==> config.mk <==
export PLATFORM = asap7
export DESIGN_NAME = pic_seq
export DESIGN_NICKNAME = d
export VERILOG_FILES = /design/src/rtl/pic_seq.sv
export SDC_FILE = /design/constraint.sdc
export NUM_CORES = 1
export LEC_CHECK = 0
export BUFFER_PORTS_ARGS = -buffer_cell BUFx2_ASAP7_75t_R
export CAP_MARGIN = 20
export CORE_UTILIZATION = 45
export CORNER = TC
export DETAILED_ROUTE_END_ITERATION = 10
export GPL_TIMING_DRIVEN = 0
export PLACE_DENSITY_LB_ADDON = 0.08
export SLEW_MARGIN = 30
export SYNTH_ARGS = -nofsm -noshare
export SYNTH_HDL_FRONTEND = slang
export SYNTH_SLANG_ARGS = --single-unit
==> constraint.sdc <==
# times in ps, capacitances in fF
create_clock -name clock_i -period 360 [get_ports clock_i]
set_clock_uncertainty 5 [all_clocks]
set_input_delay 18 -clock clock_i [delete_from_list [all_inputs] [get_ports clock_i]]
set_output_delay 18 -clock clock_i [all_outputs]
set_load 1 [all_outputs]
==> src/rtl/pic_seq.sv <==
// pic_seq: four-phase instruction-cycle sequencer with flush, return-stack tracking,
// debug halt/single-step and a retired-instruction counter.
module pic_seq #(
    parameter int STACK_DEPTH = 2,
    parameter int CNT_W       = 16
) (
    input  logic             clock_i,
    input  logic             reset_ni,
    input  logic             halt_req_i,
    input  logic             step_req_i,
    input  logic             is_call_i,
    input  logic             is_ret_i,
    input  logic             is_branch_i,
    input  logic             skip_taken_i,
    output logic [1:0]       phase_o,
    output logic             rd_en_o,
    output logic             exec_en_o,
    output logic             fetch_en_o,
    output logic             flush_o,
    output logic             stack_push_o,
    output logic             stack_pop_o,
    output logic [1:0]       stack_level_o,
    output logic             stack_ovf_o,
    output logic             stack_unf_o,
    output logic             halted_o,
    output logic [CNT_W-1:0] instret_o
);
    typedef enum logic [1:0] {FILL, RUN, HALTED, STEP} state_t;

    localparam logic [1:0] DEPTH = 2'(STACK_DEPTH);

    state_t           state_q, state_d;
    logic [1:0]       phase_q, phase_d, level_q, level_d;
    logic             pend_q, pend_d, flush_q, flush_d;
    logic             ovf_q, ovf_d, unf_q, unf_d;
    logic [CNT_W-1:0] cnt_q, cnt_d;
    logic             active, q4, ctrl;

    always_ff @(posedge clock_i or negedge reset_ni) begin
        if (!reset_ni) begin
            state_q <= FILL;
            phase_q <= 2'd0;
            level_q <= 2'd0;
            pend_q  <= 1'b0;
            flush_q <= 1'b0;
            ovf_q   <= 1'b0;
            unf_q   <= 1'b0;
            cnt_q   <= '0;
        end else begin
            state_q <= state_d;
            phase_q <= phase_d;
            level_q <= level_d;
            pend_q  <= pend_d;
            flush_q <= flush_d;
            ovf_q   <= ovf_d;
            unf_q   <= unf_d;
            cnt_q   <= cnt_d;
        end
    end

    always_comb begin
        state_d      = state_q;
        phase_d      = phase_q + 2'd1;
        level_d      = level_q;
        flush_d      = flush_q;
        ovf_d        = ovf_q;
        unf_d        = unf_q;
        cnt_d        = cnt_q;
        active       = state_q == RUN || state_q == STEP;
        q4           = phase_q == 2'd3;
        rd_en_o      = active && !flush_q && phase_q == 2'd1;
        exec_en_o    = active && !flush_q && phase_q == 2'd2;
        fetch_en_o   = state_q != HALTED && q4;
        stack_push_o = exec_en_o && is_call_i;
        stack_pop_o  = exec_en_o && is_ret_i && !is_call_i;
        ctrl         = exec_en_o && (is_call_i || is_ret_i || is_branch_i || skip_taken_i);
        pend_d       = pend_q || ctrl;
        if (stack_push_o) begin
            level_d = level_q == DEPTH ? level_q : level_q + 2'd1;
            ovf_d   = ovf_q || level_q == DEPTH;
        end
        if (stack_pop_o) begin
            level_d = level_q == 2'd0 ? 2'd0 : level_q - 2'd1;
            unf_d   = unf_q || level_q == 2'd0;
        end
        if (state_q == HALTED) begin
            phase_d = 2'd0;
            state_d = !halt_req_i ? RUN : step_req_i ? STEP : HALTED;
        end else if (q4) begin
            // flush_q stays frozen across HALTED, so a pending flush survives a halt
            flush_d = pend_q;
            pend_d  = 1'b0;
            cnt_d   = active && !flush_q ? cnt_q + CNT_W'(1) : cnt_q;
            state_d = state_q == STEP ? HALTED : state_q == FILL ? RUN : halt_req_i ? HALTED : RUN;
        end
    end

    assign phase_o       = phase_q;
    assign flush_o       = flush_q;
    assign stack_level_o = level_q;
    assign stack_ovf_o   = ovf_q;
    assign stack_unf_o   = unf_q;
    assign halted_o      = state_q == HALTED;
    assign instret_o     = cnt_q;
endmodule

==> results of run 1 <==
flip-flops by register name, indices dropped and copies added, names as in the netlist:
| signal | count |
|---|---|
| phase_o | 2 |
| state_q | 2 |
| stack_ovf_o | 1 |
| flush_o | 1 |
| stack_level_o | 2 |
| instret_o | 16 |
| pend_q | 1 |
| stack_unf_o | 1 |
critical path: stages, from the launching register on:
cell and delay [ps]:
DFFASRHQNx1 90, INVx1 43, AND4x1 37, BUFx2 28, AND2x2 24, BUFx2 19
logic make-up after synthesis:
family | Yosys count
compound gates | 15
other cells | 1
flops | 26
simple gates | 42
xor+xnor | 16
buf+inv | 31
layer usage:
layer,vias up,track usage,routed length (um),share of wire
M7,-,0,0,0
M6,0,0,0,0
M5,0,0.02281,17,0.051
M4,22,0.01960,29,0.087
M3,79,0.1152,161,0.48
M2,716,0.1199,124,0.37
M1,525,-,-,-
worst max-delay path by stage:
stage	from	end	slack [ps]	cells after the start
6_report	state_q[0]	stack_pop_o	46	5
3_3_place_gp	phase_o[0]	instret_o[15]	74	6
2_1_floorplan	phase_o[0]	instret_o[15]	81	6
3_5_place_dp	phase_o[0]	instret_o[15]	74	6
4_1_cts	state_q[0]	stack_pop_o	44	5
5_1_grt	state_q[0]	stack_pop_o	32	5
Yosys cell counts:
cell,number
AND2x2,8
AND3x1,2
AND4x1,2
AND5x1,1
AO21x1,6
AOI211x1,1
AOI21x1,1
BUFx2,2
BUFx6f,3
DFFASRHQNx1,26
INVx1,26
NAND2x1,4
NOR2x1,6
OA211x2,2
OA21x2,2
OAI21x1,3
OR2x2,2
OR3x1,7
OR4x1,9
OR5x1,1
TIEHIx1,1
XNOR2x1,3
XNOR2x2,13
stage by stage:
step,cell area [um^2],util,power (mW),hold slack (ps),cells
2_1_floorplan,20.82,-,0.2160,-8.163,156
6_report,25.60,0.5997,0.2945,1.570,249
3_5_place_dp,24.84,0.5820,0.2538,36.21,240
5_1_grt,25.60,0.5997,0.3076,2.210,249
4_1_cts,25.60,0.5997,0.2970,3.666,249
3_3_place_gp,24.84,0.5820,0.2518,35.33,240
where the power goes:
part           switching, mW  internal (mW)
Combinational         0.0614         0.0729
Sequential            0.0217         0.0959
Clock                 0.0247         0.0180
layout make-up:
class                   count  area [um^2]  share of cell area
multi-input cells          73        8.106              0.3166
clock buffers               4       0.3937             0.01538
plain buffers               5       0.5832             0.02278
inverters                  26        1.137             0.04442
repair buffers             41        2.989              0.1167
tie cells                  26        1.137             0.04442
flip-flops and latches     26        9.856              0.3850
well taps                  48        1.400             0.05467
==> reports/metrics.cfg, run 1 <==
[outcome]
status=completed

[placement]
gp_congestion=0.4980
hpwl_um=258.2
portBuffers=36
dp_slack_ps=74.37

[finish]
num_antenna_cells=0
final_common_cell=BUFx2
drive_gt1_frac=0.3831
fillers=244
area_delta_synth_final_pct=29.78
final_cell_mix=BUFx2 (46), INVx1 (26), DFFASRHQNx1 (26), TIEHIx1 (26), XNOR2x2 (13)
nets=210

[synthesis]
synth_seq_area_share=0.4996
ys_types=23
synth_seq_cells=26
avgSynthCellArea_um2=0.1506
synth-simple-area-share=0.1973
synth_comb_area_leader=simple AND/OR/NAND/NOR gates
synth_area_leaders=DFFASRHQNx1 (50%), XNOR2x2 (11%), INVx1 (5.8%), OR4x1 (4.7%), AND2x2 (3.5%)
synth_top_area_frac=0.4996
synth_area_um2=19.73
synthXorXnorAreaFrac=0.1323
synth_compound_area_frac=0.08130
yosys.area.top_type=DFFASRHQNx1
yosys.area_share.adder=0
syn_inst=131
yosys_warnings=1

[worst_setup_path]
reg2reg_to=instret_o[8]
critPathLaunchType=flop
rrSetupSlack_ps=72
r2r-start=phase_o[0]
ff2ff_path_depth=6
worstPathArrival_ps=291
crit_type=flop to primary output
critPathCaptureType=primary output
path_max_fanout=7
cp.required_ps=337

[cts]
insertion_delay_ps=50
cts_buffers=3
cts_setup_buffers=0
cts_resized=0
cts_buffer_depth=2
clkSinkCount=26
htreeDepth=1
path_clk_slew_ps=42
hold_buffers=5
cts_tree=done
clock-root-buffer=BUFx2

[grt]
grt_max_degree=27
grt_overflow_total=0
grt_usage=0.05682
grt_pass1_wl_um=558
grt_pass1_vias=1283

[timing]
hold_viol=0
fin_crit_sh=0.8736
slew-limit-headroom=0.6215
tightest_slew_ps=121.1
setup_tns_ps=0
rsz0062_at_grt=no
period_minus_slack_ps=314.5
setup_viol=0
max_freq_mhz=3180
report.final.slew_viol_count=0
setup_ws_ps=45.52

[worst_hold_path]
hold_path_class=input pin to async pin

[drt]
num_vias=1342
drtIter0Drc=11
avgRoutedWirePerCell_um=1.333
ant_nets=0
viasPerCell=5.390
wl_um=332
drtPass1Iterations=4
drc=0

[floorplanning]
fp.dieArea_um2=74.30
initial_utilization=0.4621
core-area_um2=42.69
io_pins=37
die_h_um=8.620
fp-row-count=24
die_w_um=8.620

[run]
cap_viol_max_count=0

[power]
leakage_nw=18.71
powerDensity_mw_per_mm2=11500
ir_worst_vdd_mv=2.886

Note: power is estimated with default switching activity, not from simulation.
==> run 2: changes to the inputs <==
--- a/config.mk
+++ b/config.mk
@@ -12,6 +12,7 @@
 export DETAILED_ROUTE_END_ITERATION = 10
 export GPL_TIMING_DRIVEN = 0
 export PLACE_DENSITY_LB_ADDON = 0.08
+export REMOVE_ABC_BUFFERS = 1
 export SLEW_MARGIN = 30
 export SYNTH_ARGS = -nofsm -noshare
 export SYNTH_HDL_FRONTEND = slang
==> run 2 against run 1 <==
Effect of this change:
- maximum frequency increased by 0.69%
- clock power rose by 2%
- register-to-register slack got worse by 22 ps
- global-route usage down 0.065 points
- power down 4.0%
- clock-buffer cell count did not move
- combinational power down 14%
- die area is the same
- flip-flop and latch count stayed put
- sequential share of layout area is 0.78 points higher
- non-clock buffer count down 4
- critical path type unchanged
==> reports/metrics.cfg, run 2 (synthesis results as in run 1) <==
[timing]
max_freq_mhz=3202
report.final.slew_viol_count=0
slew-limit-headroom=0.6114
tightest_slew_ps=124.3
rsz0062_at_grt=no
setup_ws_ps=47.68
setup_tns_ps=0
hold_viol=0
fin_crit_sh=0.8676
setup_viol=0
period_minus_slack_ps=312.3

[cts]
cts_tree=done
clock-root-buffer=BUFx2
cts_buffers=3
clkSinkCount=26
path_clk_slew_ps=44
htreeDepth=1
cts_buffer_depth=2
insertion_delay_ps=51

[worst_setup_path]
worstPathArrival_ps=289
critPathCaptureType=primary output
r2r-start=phase_o[0]
reg2reg_to=instret_o[15]
cp_cell_sequence=INVx1 > AND4x1 > AND2x2 > BUFx2
ff2ff_path_depth=4
critPathLaunchType=flop
path_max_fanout=7
crit_type=flop to primary output
cp.required_ps=337
cp_slowest_cell=DFFASRHQNx1
rrSetupSlack_ps=49
max_stage_delay_ps=89
cp-startpoint=state_q[0]

[placement]
portBuffers=36
hpwl_um=260.3
dp.cells=235
dp_slack_ps=52.08
gp_congestion=0.4840

[worst_hold_path]
holdPathStages=4
min_from=is_call_i
hold_path_class=input pin to flop
whs_endpoint=stack_level_o[0]

[finish]
final_cell_mix=BUFx2 (45), INVx1 (26), DFFASRHQNx1 (26), TIEHIx1 (26), XNOR2x2 (13)
final_common_cell=BUFx2
nets=206
area_delta_synth_final_pct=27.20
drive_gt1_frac=0.3706
fin_cells=245
largest_reg_flops=16
num_antenna_cells=0

[floorplanning]
io_pins=37
die_h_um=8.620
fp-row-count=24
core-area_um2=42.69
initial_utilization=0.4621
fp.dieArea_um2=74.30
die_w_um=8.620

[drt]
drtIter0Drc=5
wl_um=334
drtPass1Iterations=3
num_vias=1326
avgRoutedWirePerCell_um=1.363
drc=0
viasPerCell=5.412
ant_nets=0

[grt]
grt_pass1_vias=1289
grt_pass1_wl_um=544
grt_max_degree=27
grt_overflow_total=0
grt_usage=0.05617

[power]
ir_worst_vdd_mv=2.724
leakage_nw=17.73
powerDensity_mw_per_mm2=11270

[run]
cap_viol_max_count=0

[outcome]
status=completed

[run 2: cell count changes in the layout (fill, tap and decap cells not counted)]
| cell | delta |
|---|---|
| BUFx6f | -3 |
| BUFx2 | -1 |
[run 2: power breakdown]
part / switching, mW / internal [mW]
clock network: 0.0253 / 0.0180
logic: 0.0521 / 0.0633
registers: 0.0281 / 0.0959
total: 0.106 / 0.177
[run 2: worst max-delay path: cells and delay by family (launching register included)]
family | cells | cell delay, ps
AND/OR/NAND/NOR | 2 | 87
buffers and inverters | 2 | 61
flip-flops | 1 | 89
[run 2: worst max path at each step]
stage,end,slack [ps],cells after the start
6_report,stack_pop_o,48,4
5_1_grt,stack_pop_o,35,4
4_1_cts,stack_pop_o,47,4
3_5_place_dp,instret_o[15],52,4
3_3_place_gp,instret_o[15],53,4
2_1_floorplan,instret_o[15],69,4
[run 2: per-layer routing]
layer,global-route usage,up-vias,wire length (um)
M7,0,-,0
M3,0.1084,59,163
M1,-,516,-
M2,0.1182,726,130
M4,0.01905,25,20
M5,0.03079,0,19
M6,0,0,0
[run 2: what timing repair did]
action	in CTS	in global routing
resized for setup	0	0
hold endpoints to repair	28	2
hold buffers	5	1
setup endpoints to repair	0	0
setup buffers	0	0
[run 2: final cells by class]
class	instances	area, um^2
clock buffers	4	0.3937
repair buffers	42	3.062
multi-input cells	73	8.106
well taps	48	1.400
fillers	252	17.60
tie cells	26	1.137
inverters	26	1.137
flip-flops and latches	26	9.856
[run 2: per-stage QoR]
stage	hold WS, ps	power [mW]	util	instance area (um^2)
CTS	2.845	0.2857	0.5861	25.02
finish	5.407	0.2828	0.5878	25.09
global route	3.571	0.2954	0.5878	25.09
global placement	35.78	0.2403	0.5683	24.26
floorplan	-8.163	0.2042	-	20.24
detailed placement	36.24	0.2421	0.5683	24.26
